**src/rtl/dpram_copy_pkg.sv**
```systemverilog
// Shared definitions for the dual-port RAM copy engine: default widths,
// FSM state encoding and copy direction.
package dpram_copy_pkg;

    localparam int DEF_DATA_W = 8;
    localparam int DEF_ADDR_W = 6;

    // Controller states; CHECK validates the latched request for one cycle.
    typedef enum logic [2:0] {
        IDLE  = 3'd0,
        CHECK = 3'd1,
        RUN   = 3'd2,
        DRAIN = 3'd3,
        FIN   = 3'd4
    } state_t;

    // Copy direction; BWD walks from the top of the block down so an
    // overlapping destination above the source never clobbers unread words.
    typedef enum logic {
        FWD = 1'b0,
        BWD = 1'b1
    } dir_t;

endpackage

```
**src/rtl/dpram_copy_pipe.sv**
```systemverilog
// Read-to-write alignment pipe: delays the "read issued" flag and the
// destination address by RD_LAT cycles so the write lands on the cycle the
// RAM presents the matching read data.
module dpram_copy_pipe #(
    parameter int ADDR_W = 6,
    parameter int RD_LAT = 1
) (
    input  logic              clk,
    input  logic              rst_n,
    input  logic              vld_i,
    input  logic [ADDR_W-1:0] addr_i,
    output logic              vld_o,
    output logic [ADDR_W-1:0] addr_o
);

    logic [RD_LAT-1:0] vld_q;
    logic [ADDR_W-1:0] addr_q [RD_LAT];

    // Shift register; reset clears every stage so an aborted copy stops writing at once.
    always_ff @(posedge clk or negedge rst_n) begin
        if (!rst_n) begin
            vld_q <= '0;
            for (int i = 0; i < RD_LAT; i++) begin
                addr_q[i] <= '0;
            end
        end else begin
            vld_q[0]  <= vld_i;
            addr_q[0] <= addr_i;
            for (int i = 1; i < RD_LAT; i++) begin
                vld_q[i]  <= vld_q[i-1];
                addr_q[i] <= addr_q[i-1];
            end
        end
    end

    assign vld_o  = vld_q[RD_LAT-1];
    assign addr_o = addr_q[RD_LAT-1];

endmodule

```
**src/rtl/dpram_copy_engine.sv**
```systemverilog
// Block copy engine for a single-clock true dual-port RAM.
// Reads the source block on port A and writes the destination on port B,
// one word per cycle, choosing direction so overlapping copies behave
// like memmove. RD_LAT (1..3) must match the RAM read latency.
// Optional feature macro: DPRAM_COPY_CHECKSUM_EN adds a checksum output
// holding the modular sum of all words written by the last copy.
module dpram_copy_engine
    import dpram_copy_pkg::*;
#(
    parameter int DATA_W = DEF_DATA_W,
    parameter int ADDR_W = DEF_ADDR_W,
    parameter int RD_LAT = 1
) (
    input  logic              clk,
    input  logic              rst_n,
    input  logic              start,
    input  logic [ADDR_W-1:0] src_addr,
    input  logic [ADDR_W-1:0] dst_addr,
    input  logic [ADDR_W:0]   len,
    output logic              busy,
    output logic              done,
    output logic              err,
    output logic [ADDR_W-1:0] addr_a,
    output logic              we_a,
    input  logic [DATA_W-1:0] q_a,
    output logic [ADDR_W-1:0] addr_b,
    output logic              we_b,
    output logic [DATA_W-1:0] data_b
`ifdef DPRAM_COPY_CHECKSUM_EN
    ,
    output logic [DATA_W-1:0] checksum
`endif
);

    // Range checks are done two bits wider than an address so base+len
    // can represent DEPTH and beyond without wrapping.
    localparam logic [ADDR_W+1:0] DEPTH_W = (ADDR_W+2)'(2**ADDR_W);
    localparam logic [ADDR_W+1:0] ONE_W   = (ADDR_W+2)'(1);
    localparam logic [ADDR_W-1:0] ONE_A   = ADDR_W'(1);
    localparam logic [ADDR_W:0]   ONE_C   = (ADDR_W+1)'(1);
    localparam logic [ADDR_W:0]   LAT_C   = (ADDR_W+1)'(RD_LAT);

    state_t            state_q, state_d;
    dir_t              dir_q, dir_d;
    logic [ADDR_W-1:0] src_q, src_d;
    logic [ADDR_W-1:0] dst_q, dst_d;
    logic [ADDR_W:0]   len_q, len_d;
    logic              err_q, err_d;
    logic [ADDR_W-1:0] rd_addr_q, rd_addr_d;
    logic [ADDR_W-1:0] wr_addr_q, wr_addr_d;
    logic [ADDR_W:0]   cnt_q, cnt_d;

    logic [ADDR_W+1:0] src_end;
    logic [ADDR_W+1:0] dst_end;
    logic              range_err;
    logic              overlap_bwd;
    logic              rd_issue;

    assign src_end     = {2'b00, src_q} + {1'b0, len_q};
    assign dst_end     = {2'b00, dst_q} + {1'b0, len_q};
    assign range_err   = (src_end > DEPTH_W) || (dst_end > DEPTH_W);
    assign overlap_bwd = (dst_q > src_q) && ({2'b00, dst_q} < src_end);

    // State and datapath registers.
    always_ff @(posedge clk or negedge rst_n) begin
        if (!rst_n) begin
            state_q   <= IDLE;
            dir_q     <= FWD;
            src_q     <= '0;
            dst_q     <= '0;
            len_q     <= '0;
            err_q     <= 1'b0;
            rd_addr_q <= '0;
            wr_addr_q <= '0;
            cnt_q     <= '0;
        end else begin
            state_q   <= state_d;
            dir_q     <= dir_d;
            src_q     <= src_d;
            dst_q     <= dst_d;
            len_q     <= len_d;
            err_q     <= err_d;
            rd_addr_q <= rd_addr_d;
            wr_addr_q <= wr_addr_d;
            cnt_q     <= cnt_d;
        end
    end

    // Next-state logic: request latch, validation, read sequencing and drain.
    always_comb begin
        state_d   = state_q;
        dir_d     = dir_q;
        src_d     = src_q;
        dst_d     = dst_q;
        len_d     = len_q;
        err_d     = err_q;
        rd_addr_d = rd_addr_q;
        wr_addr_d = wr_addr_q;
        cnt_d     = cnt_q;
        case (state_q)
            IDLE: begin
                if (start) begin
                    src_d   = src_addr;
                    dst_d   = dst_addr;
                    len_d   = len;
                    err_d   = 1'b0;
                    state_d = CHECK;
                end
            end
            CHECK: begin
                if (range_err) begin
                    err_d   = 1'b1;
                    state_d = FIN;
                end else if (len_q == '0) begin
                    state_d = FIN;
                end else begin
                    cnt_d   = len_q;
                    state_d = RUN;
                    if (overlap_bwd) begin
                        dir_d     = BWD;
                        rd_addr_d = ADDR_W'(src_end - ONE_W);
                        wr_addr_d = ADDR_W'(dst_end - ONE_W);
                    end else begin
                        dir_d     = FWD;
                        rd_addr_d = src_q;
                        wr_addr_d = dst_q;
                    end
                end
            end
            RUN: begin
                if (cnt_q == ONE_C) begin
                    cnt_d   = LAT_C;
                    state_d = DRAIN;
                end else begin
                    cnt_d = cnt_q - ONE_C;
                    if (dir_q == BWD) begin
                        rd_addr_d = rd_addr_q - ONE_A;
                        wr_addr_d = wr_addr_q - ONE_A;
                    end else begin
                        rd_addr_d = rd_addr_q + ONE_A;
                        wr_addr_d = wr_addr_q + ONE_A;
                    end
                end
            end
            DRAIN: begin
                if (cnt_q == ONE_C) begin
                    state_d = FIN;
                end else begin
                    cnt_d = cnt_q - ONE_C;
                end
            end
            FIN: begin
                state_d = IDLE;
            end
            default: begin
                state_d = IDLE;
            end
        endcase
    end

    assign rd_issue = (state_q == RUN);

    dpram_copy_pipe #(
        .ADDR_W (ADDR_W),
        .RD_LAT (RD_LAT)
    ) u_pipe (
        .clk    (clk),
        .rst_n  (rst_n),
        .vld_i  (rd_issue),
        .addr_i (wr_addr_q),
        .vld_o  (we_b),
        .addr_o (addr_b)
    );

    assign busy   = (state_q != IDLE);
    assign done   = (state_q == FIN);
    assign err    = (state_q == FIN) && err_q;
    assign addr_a = rd_addr_q;
    assign we_a   = 1'b0;
    // Gate write data so the port reads zero whenever nothing is written.
    assign data_b = we_b ? q_a : '0;

`ifdef DPRAM_COPY_CHECKSUM_EN
    logic [DATA_W-1:0] checksum_q, checksum_d;

    // Checksum register.
    always_ff @(posedge clk or negedge rst_n) begin
        if (!rst_n) begin
            checksum_q <= '0;
        end else begin
            checksum_q <= checksum_d;
        end
    end

    // Clear at validation, then accumulate every written word.
    always_comb begin
        checksum_d = checksum_q;
        if (state_q == CHECK) begin
            checksum_d = '0;
        end else if (we_b) begin
            checksum_d = checksum_q + data_b;
        end
    end

    assign checksum = checksum_q;
`endif

endmodule

```
**config.mk**
```make
export PLATFORM = asap7
export DESIGN_NAME = dpram_copy_engine
export DESIGN_NICKNAME = d
export VERILOG_FILES = /design/src/rtl/dpram_copy_pkg.sv /design/src/rtl/dpram_copy_pipe.sv /design/src/rtl/dpram_copy_engine.sv
export SDC_FILE = /design/constraint.sdc
export NUM_CORES = 1
export LEC_CHECK = 0
export BUFFER_PORTS_ARGS = -buffer_cell BUFx2_ASAP7_75t_R
export CAP_MARGIN = 10
export CORE_ASPECT_RATIO = 1.2
export CORE_MARGIN = 1
export CORE_UTILIZATION = 25
export CORNER = BC
export CTS_BUF_LIST = BUFx4_ASAP7_75t_R BUFx8_ASAP7_75t_R
export DETAILED_ROUTE_END_ITERATION = 7
export GPL_TIMING_DRIVEN = 1
export HOLD_SLACK_MARGIN = 8.0
export PLACE_DENSITY = 0.53
export SYNTH_ARGS = -nofsm -noshare
export SYNTH_HDL_FRONTEND = slang
export SYNTH_HIERARCHICAL = 1
export SYNTH_MINIMUM_KEEP_SIZE = 0
export SYNTH_SLANG_ARGS = --single-unit
```
**constraint.sdc**
```tcl
# times in ps, capacitances in fF
create_clock -name clk -period 440 [get_ports clk]
set_clock_uncertainty 10 [all_clocks]
set_input_delay 22 -clock clk [delete_from_list [all_inputs] [get_ports clk]]
set_output_delay 22 -clock clk [all_outputs]
set_load 1 [all_outputs]
```
======== Yosys cells after proc, flatten, opt, wreduce, memory -nomap -nowiden ========
Index checks and enable logic that the tools add are counted.
storage, ports and cells
  bits in writable memories ............... 0
  input bits .............................. 30
  ROM bits ................................ 0
  latch bits .............................. 0
  output and inout bits ................... 25
  register bits ........................... 50
  memories kept ........................... 0
operators by class
  shifts and indexed selects .............. 0
  multiplexer cells ....................... 28
  $add $sub $neg .......................... 9
  bitwise logic cells ..................... 2
  div/mod/pow operators ................... 0
  order comparisons ....................... 4
  equal/unequal tests ..................... 13
  multipliers ............................. 0
  reductions and logical operators ........ 15
operators with widths
  cell                                                                   number
  6-bit two-way mux                                                      10
  7-bit two-way mux                                                      4
  6-bit one-hot mux with 2 select lines                                  2
  6-bit by 1-bit subtractor with 6-bit output, second input constant     4
  7-bit one-hot mux with 3 select lines                                  1
  6-bit by 7-bit adder with 8-bit output                                 2
  8-bit by 7-bit > comparator with 1-bit output, second input constant   2
  2-bit inequality test, second input constant                           8
  3-bit two-way mux                                                      5
  6-bit by 1-bit adder with 6-bit output, second input constant          2
  3-bit one-hot mux with 4 select lines                                  1
  3-bit AND reduction                                                    3
  6-bit by 8-bit less-than comparator with 1-bit output                  1
  8-bit two-way mux                                                      1
  4-bit AND reduction                                                    2
  7-bit by 1-bit equality test with 1-bit output, second input constant  1
  7-bit zero test                                                        1
  7-bit by 1-bit subtractor with 7-bit output, second input constant     1
  3-bit by 2-bit equality test with 1-bit output, second input constant  2
  6-bit > comparator                                                     1
  3-bit nonzero test                                                     2
  2-bit nonzero test                                                     2
  3-bit by 1-bit equality test with 1-bit output, second input constant  1
  3-bit equality test, second input constant                             1
  7 further kinds                                                        11

======== Logic depth before layout (Yosys ltp) ========
Gate-level depths: netlist (run 1).
  depth after elaboration ................. 7
  depth in mapped cells ................... 17
  depth with buffers taken out ............ 15

======== Hierarchy ========
Netlist (run 1), hierarchy kept.
modules (own cells, without submodules)
  module             area each (µm²)  times used  cells an instance
  dpram_copy_engine  55.550           1           424
  dpram_copy_pipe    3.208            1           15

======== Worst setup path before layout (run 1) ========
No wires, ideal clock.
  kind .................................... reg-to-reg
  start point ............................. register len_q[0]
  end point ............................... register wr_addr_q[5]
  stages on the path, launching flop included .. 17
  setup time .............................. 14.7 ps
  arrival time ............................ 322.3 ps
  slack ................................... 93.0 ps
  cells stage by stage .................... DFFASRHQNx1 > BUFx3 > OR2x2 > FAx1 > INVx1 > AO21x1 > AOI22x1 > FAx1 > XNOR2x2 > XNOR2x2 > AND2x2 > OA31x2 > AO22x2 > BUFx6f > AND4x1 > AO21x1 > AO31x2
on the way
  longest elaborated chain between the ends .. 7
  elaborated cells on any way between the ends .. 16
  classes of those cells .................. add/sub: 3; order compare: 3; eq/ne: 2; mux: 4; reduce/logical: 4
ends and longest elaborated chain
  element                                                RTL line                  text
  from (decl)                                            dpram_copy_engine.sv:47   logic [ADDR_W:0] len_q, len_d;
  from (signal assigned)                                 dpram_copy_engine.sv:81   len_q <= len_d;
  6-bit by 7-bit adder with 8-bit output                 dpram_copy_engine.sv:59   assign src_end = {2'b00, src_q} + {1'b0, len_q};
  6-bit by 8-bit less-than comparator with 1-bit output  dpram_copy_engine.sv:62   assign overlap_bwd = (dst_q > src_q) && ({2'b00, dst_q} < src_end);
  1-bit logical AND                                      dpram_copy_engine.sv:62
  6-bit two-way mux                                      dpram_copy_engine.sv:119  if (overlap_bwd) begin
  6-bit two-way mux                                      dpram_copy_engine.sv:114  end else if (len_q == '0) begin
  6-bit two-way mux                                      dpram_copy_engine.sv:111  if (range_err) begin
  6-bit one-hot mux with 2 select lines                  dpram_copy_engine.sv:100  case (state_q)
  to (signal assigned)                                   dpram_copy_engine.sv:84   wr_addr_q <= wr_addr_d;
  to (decl)                                              dpram_copy_engine.sv:50   logic [ADDR_W-1:0] wr_addr_q, wr_addr_d;
Parallel ways exist; a longest one is shown, timed or not. The select of a mux whose other input is x is not followed.
A chain may end at the register's enable or synchronous reset.

======== Worst setup path in the final report (run 1) ========
  start point ............................. register len_q[0]
  end point ............................... register wr_addr_q[4]
The elaborated chain is that of the path after synthesis.

==> results of run 1 <==
## placed cells by master, fill, tap and decap left out, types with 3 or more instances in the layout
| cell | Yosys | final |
|---|---|---|
| OA21x2_ASAP7_75t_R | 23 | 23 |
| NOR3x1_ASAP7_75t_R | 3 | 3 |
| AO21x1_ASAP7_75t_R | 47 | 47 |
| XNOR2x2_ASAP7_75t_R | 16 | 16 |
| INVx1_ASAP7_75t_R | 43 | 43 |
| XOR2x2_ASAP7_75t_R | 5 | 5 |
| AO221x1_ASAP7_75t_R | 10 | 10 |
| OR2x2_ASAP7_75t_R | 6 | 6 |
| OR3x1_ASAP7_75t_R | 8 | 8 |
| TIEHIx1_ASAP7_75t_R | 2 | 50 |
| AOI21x1_ASAP7_75t_R | 9 | 9 |
| NOR2x1_ASAP7_75t_R | 15 | 15 |
| MAJx2_ASAP7_75t_R | 7 | 7 |
| INVx3_ASAP7_75t_R | 7 | 7 |
| OAI21x1_ASAP7_75t_R | 7 | 7 |
| OA31x2_ASAP7_75t_R | 3 | 3 |
| AND2x2_ASAP7_75t_R | 22 | 22 |
| DFFASRHQNx1_ASAP7_75t_R | 50 | 50 |
| AOI22x1_ASAP7_75t_R | 5 | 5 |
| FAx1_ASAP7_75t_R | 7 | 7 |
| AND3x1_ASAP7_75t_R | 30 | 30 |
| AO32x1_ASAP7_75t_R | 3 | 3 |
| BUFx2_ASAP7_75t_R | 16 | 111 |
| OA211x2_ASAP7_75t_R | 12 | 12 |
| BUFx4_ASAP7_75t_R | 0 | 5 |
| OR4x1_ASAP7_75t_R | 5 | 5 |
| NAND2x1_ASAP7_75t_R | 21 | 21 |
| OAI22x1_ASAP7_75t_R | 4 | 4 |
| AOI211x1_ASAP7_75t_R | 3 | 3 |
| AND4x1_ASAP7_75t_R | 14 | 14 |
| AO31x2_ASAP7_75t_R | 3 | 3 |
## how the worst max path moves through the flow
stage                  start            to  slack [ps]
detailed placement  len_q[0]  wr_addr_q[4]          48
floorplan           len_q[0]  wr_addr_q[5]          93
CTS                 len_q[0]  wr_addr_q[4]          44
global route        len_q[0]  wr_addr_q[4]          29
finish              len_q[0]  wr_addr_q[4]          43
global placement    len_q[0]  wr_addr_q[4]          55
## critical path: stages (launching register included)
cell and delay [ps]:
DFFASRHQNx1_ASAP7_75t_R 67, OR2x2_ASAP7_75t_R 28, FAx1_ASAP7_75t_R 76, MAJx2_ASAP7_75t_R 39, MAJx2_ASAP7_75t_R 20, AO22x2_ASAP7_75t_R 20
AO21x2_ASAP7_75t_R 29, NAND2x1_ASAP7_75t_R 38, OA31x2_ASAP7_75t_R 34, AO221x1_ASAP7_75t_R 20
## layer usage
layer	wire (um)	vias to the layer above
M1	-	1749
M2	524	2568
M3	671	192
M4	86	16
M5	19	0
M6	0	0
M7	0	-
## cell families (layout without fill, tap and decap cells)
kind of cell	count (synthesis)	after routing
AOI/OAI and AO/OA	139	139
and+or+nand+nor	131	131
buffers and inverters	79	171
DFF	50	50
xor gates and xnor gates	23	23
adders and majority gates	14	14
other	3	51
## metrics by stage
step / std cells / hold slack [ps]
6_report: 701 / 8.38
3_3_place_gp: 635 / 26.9
5_1_grt: 701 / 9.23
2_1_floorplan: 487 / -4.90
4_1_cts: 701 / 10.9
3_5_place_dp: 635 / 26.7
## sequential cells by signal, indices dropped and copies added, names as in the netlist
register / count
err_q: 1
dst_q: 6
src_q: 6
dir_q: 1
u_pipe/vld_o: 1
u_pipe/addr_o: 6
addr_a: 6
state_q: 3
cnt_q: 7
wr_addr_q: 6
len_q: 7
## area by class of cell
type,count,area share
clock inverter,2,0.00206
inverter,51,0.0346
multi-input combinational,307,0.488
clock buffer,6,0.00968
sequential,50,0.268
tap,122,0.0503
tie,51,0.0315
timing repair buffer,112,0.116
==> key figures, run 1 <==
Synthesis
  – Sequential area share after synthesis: 0.323
  – Top post-synthesis cells by count: DFFASRHQNx1_ASAP7_75t_R, AO21x1_ASAP7_75t_R, INVx1_ASAP7_75t_R
  – Adder-cell share of the synthesized area: 0.0400
  – Synth top area share: 0.323
  – Share of async-settable or async-resettable flops after synthesis: 1.00
  – Synthesized-area fraction occupied by ao, oa, aoi and oai cells: 0.277
  – Dominant synthesized flop cell: DFFASRHQNx1_ASAP7_75t_R
  – Library cells used by synthesis: 50
  – Gate count after technology mapping: 439
  – Mapped Area: 58.8 um^2
  – Average instance area after synthesis: 0.134 um^2
  – Dominant cell by count in the synthesized netlist: DFFASRHQNx1_ASAP7_75t_R
  – Warnings, synthesis: 33
  – Top post-synthesis cells by area: DFFASRHQNx1_ASAP7_75t_R, AO21x1_ASAP7_75t_R, AND3x1_ASAP7_75t_R
  – Largest family of logic cells by synthesized area: compound AO/OA/AOI/OAI gates
  – Simple logic cell fraction of the synthesized area: 0.208
  – Xor/xnor share of the synthesized area: 0.0633
  – Post-synthesis register bit count: 50
  – Most area-hungry cell type in the Yosys netlist: DFFASRHQNx1_ASAP7_75t_R

Worst setup path
  – CP Max Fanout: 12
  – Reg-to-reg endpoint: wr_addr_q[4]
  – Required time at the endpoint of the critical path: 463 ps
  – Startpoint of the worst-slack reg-to-reg timing path: len_q[0]
  – Critical path data arrival time: 420 ps
  – Slack of the worst reg-to-reg path: 43 ps
  – Type of element capturing the critical path: flip-flop
  – Depth of the worst register-to-register path: 9
  – Category of the worst setup path launch point: flip-flop
  – Setup Crit Path Kind: flip-flop to flip-flop

Clock tree
  – Buffers inserted during post-CTS setup optimization: 0
  – Cells resized by post-CTS repair: 0
  – Clock Path Buffers: 2
  – Post-cts hold buffer count: 58
  – Clk Latency, worst-skew pair: 46 ps
  – Level count of the clock H-tree: 2
  – CTS tree: built
  – Cell at the root of the clock tree: BUFx4_ASAP7_75t_R
  – Count of clock tree sinks: 50
  – Reg clk slew, reported paths: 23 ps
  – Inserted Clock Buffers: 5

Place
  – Last weighted congestion value of the routability-driven placer: 0.539
  – IO buf count: 53
  – Area of placed instances: 65.7 um^2
  – Final HPWL from detailed placement: 1020 um
  – DP Worst Slack: 48.2 ps

GRT
  – M3 Track Usage GR: 0.115
  – Largest net degree at the start of global routing: 51
  – M2 usage: 0.118
  – Vias in the first global route: 4171
  – Overall track demand over capacity in global routing: 0.0531
  – First-pass GRT wire length: 2080 um
  – Overflow left after global routing: 0
  – Global-route M4 utilization: 0.0150
  – Most utilized layer in the global route result: M2

Final layout
  – Area used by multi-input combinational logic: 34.6 um^2
  – Post-route standard cell area excluding fillers: 70.8 um^2
  – Proportion of layout cells with a drive suffix above 1: 0.409
  – Utilization of the core after routing: 0.308
  – Layout-stage area growth over the synthesis result: 20.4%
  – Number of inserted filler cells in the final layout: 1099
  – Layout Nets: 615
  – Antenna fix cells: 0
  – Register Area: 19.0 um^2

STA
  – Number of hold violations in the final report: 0
  – Timing-limited maximum frequency: 2520 MHz
  – Number of slew-limit violations in the final report: 0
  – Final clock period utilization by the worst path: 0.902
  – Final setup slack of the worst path: 43.1 ps
  – Final total negative setup slack: 0 ps
  – Worst-case headroom to the max-slew limit: 0.451
  – Tightest Pin Transition: 176 ps
  – Clock period minus final worst setup slack: 397 ps
  – Endpoints failing setup: 0
  – Unrepaired setup endpoints after global routing: no

Floorplan
  – Overall die area: 301 um^2
  – Site Rows: 61
  – Width of the die: 16.0 um
  – Die span in y: 18.8 um
  – Number of top-level design ports: 55
  – Starting utilization of the core area: 0.256
  – Placeable core region: 229 um^2

Detailed routing
  – Post-Route WL: 1300 um
  – Remaining routing DRC violations: 0
  – Remaining number of nets flagged by the antenna check after routing: 0
  – Detailed-router iteration count before antenna repair: 3
  – Average vias per placed instance: 6.46
  – Detailed Route Iter0 Violations: 118
  – Detail-routed net length per standard cell: 1.86 um
  – Via Count: 4525

Worst hold path
  – Worst hold path type: input pin to asynchronous set/reset pin

Run
  – Number of maximum-capacitance violations: 0

Outcome
  – Outcome: complete, no violations
Power of run 1 is not shown: default switching activity piles up to over one toggle a cycle in this logic, so the estimate is an artifact.
==> run 2, diff against run 1 <==
Clock period 440 ps to 381 ps, I/O delays scaled along.
==> key figures, run 2 (synthesis results as in run 1) <==
Outcome
  – Outcome: complete, no violations

Clock tree
  – Count of clock tree sinks: 50
  – Inserted Clock Buffers: 5
  – Level count of the clock H-tree: 2
  – Reg clk slew, reported paths: 23 ps
  – Cell at the root of the clock tree: BUFx4_ASAP7_75t_R
  – Clock Path Buffers: 2
  – Clk Latency, worst-skew pair: 46 ps
  – CTS tree: built
  – Cells resized by post-CTS repair: 0

Place
  – Last weighted congestion value of the routability-driven placer: 0.552
  – Final HPWL from detailed placement: 1020 um
  – IO buf count: 53

Detailed routing
  – Total length of routed M3 wires: 667 um
  – Average vias per placed instance: 6.40
  – Post-Route WL: 1310 um
  – Detailed-router iteration count before antenna repair: 4
  – Detail-routed net length per standard cell: 1.81 um
  – DRT M2 WL: 535 um
  – Via Count: 4610
  – Wire length on M4: 82 um
  – Remaining routing DRC violations: 0
  – Detailed Route Iter0 Violations: 140
  – Remaining number of nets flagged by the antenna check after routing: 0

STA
  – Endpoints failing setup: 0
  – Number of slew-limit violations in the final report: 0
  – Timing-limited maximum frequency: 2710 MHz
  – Clock period minus final worst setup slack: 368 ps
  – Tightest Pin Transition: 173 ps
  – Number of hold violations in the final report: 0
  – Worst-case headroom to the max-slew limit: 0.458
  – Final total negative setup slack: 0 ps
  – Unrepaired setup endpoints after global routing: no
  – Final clock period utilization by the worst path: 0.967

Final layout
  – Register Area: 19.0 um^2
  – Layout-stage area growth over the synthesis result: 23.1%
  – Registers with the most flip-flops: cnt_q x7, len_q x7
  – Area used by multi-input combinational logic: 34.6 um^2
  – Layout Nets: 634
  – Commonest non-fill, non-tap cells in the layout: BUFx2_ASAP7_75t_R, DFFASRHQNx1_ASAP7_75t_R, TIEHIx1_ASAP7_75t_R
  – Antenna fix cells: 0
  – Proportion of layout cells with a drive suffix above 1: 0.428
  – Number of inserted filler cells in the final layout: 1101
  – Most common library cell in the layout ignoring fill and taps: BUFx2_ASAP7_75t_R

Worst setup path
  – Cells along the critical path: BUFx3 -> OR2x2 -> FAx1 -> XNOR2x2 -> XNOR2x2 -> NOR3x1 -> OA211x2 -> AO31x2 -> AO22x2 -> AND4x1 -> AO21x1 -> AO31x2
  – Critical path's top delay family: compound AO/OA/AOI/OAI gates
  – Required time at the endpoint of the critical path: 405 ps
  – CP Max Fanout: 17
  – Reg-to-reg endpoint: wr_addr_q[5]
  – Slowest cell delay on critical path: 45 ps
  – Count of buffer and inverter cells on the critical path: 1
  – Type of element capturing the critical path: flip-flop
  – Slack of the worst reg-to-reg path: 13 ps
  – Startpoint of the worst-slack reg-to-reg timing path: len_q[0]
  – Cell type of the slowest stage on the worst timing path: DFFASRHQNx1_ASAP7_75t_R
  – Critical path data arrival time: 392 ps
  – Setup Crit Path Kind: flip-flop to flip-flop
  – Category of the worst setup path launch point: flip-flop
  – Depth of the worst register-to-register path: 12

Worst hold path
  – Worst hold path type: input pin to asynchronous set/reset pin

Floorplan
  – Number of top-level design ports: 55
  – Placeable core region: 229 um^2
  – Die span in y: 18.8 um
  – Width of the die: 16.0 um
  – Site Rows: 61
  – Starting utilization of the core area: 0.256
  – Overall die area: 301 um^2

GRT
  – Vias in the first global route: 4242
  – Overflow left after global routing: 0
  – Overall track demand over capacity in global routing: 0.0538
  – Largest net degree at the start of global routing: 51
  – First-pass GRT wire length: 2110 um

Run
  – Number of maximum-capacitance violations: 0
-- run 2: worst max-delay path by stage --
| stage | startpoint | end | depth (start not counted) |
|---|---|---|---|
| after floorplan | len_q[0] | wr_addr_q[5] | 16 |
| after global placement | len_q[0] | wr_addr_q[4] | 10 |
| after detailed placement | len_q[0] | wr_addr_q[4] | 10 |
| after CTS | len_q[0] | wr_addr_q[4] | 10 |
| after global routing | len_q[0] | wr_addr_q[5] | 12 |
| final | len_q[0] | wr_addr_q[5] | 12 |
-- run 2: metal layers --
metal,share of wire,vias up,global-route usage
M3,0.51,182,0.115
M6,0,0,0
M4,0.063,23,0.0150
M7,0,-,0
M1,-,1787,-
M2,0.41,2618,0.121
M5,0.016,0,0.00876
-- run 2: cell type report --
class	instances	area share
clock buffers	5	0.00706
clock inverters	3	0.00343
inverters	51	0.0339
multi-input cells	307	0.478
flip-flops and latches	50	0.262
well taps	122	0.0492
tie cells	51	0.0309
repair buffers	131	0.135
-- run 2: metrics by stage --
step           cells  hold slack, ps  utilization  area [um^2]  setup WS [ps]
5_1_grt          720            9.13        0.315         72.3           1.41
3_5_place_dp     648            24.0        0.291         66.8           8.25
2_1_floorplan    487           -7.85            -         60.9           34.0
3_3_place_gp     648            23.9        0.291         66.8           17.7
4_1_cts          718            8.57        0.314         72.1           4.31
6_report         720            6.57        0.315         72.3           12.7
-- run 2: repair_timing --
item / 4_1_cts / 5_1_grt
endpoints found under the setup margin: 0 / 12
hold buffers: 62 / 0
setup buffers: 0 / 2
endpoints found under the hold margin: 69 / 0
-- run 2: worst register-to-register path, stage by stage, from the launching register on --
cell and delay [ps]:
DFFASRHQNx1_ASAP7_75t_R 45, BUFx3_ASAP7_75t_R 22, OR2x2_ASAP7_75t_R 21, FAx1_ASAP7_75t_R 29, XNOR2x2_ASAP7_75t_R 30, XNOR2x2_ASAP7_75t_R 29
NOR3x1_ASAP7_75t_R 19, OA211x2_ASAP7_75t_R 25, AO31x2_ASAP7_75t_R 23, AO22x2_ASAP7_75t_R 40, AND4x1_ASAP7_75t_R 32, AO21x1_ASAP7_75t_R 14
AO31x2_ASAP7_75t_R 18
Power of run 2 is left out for the same reason.
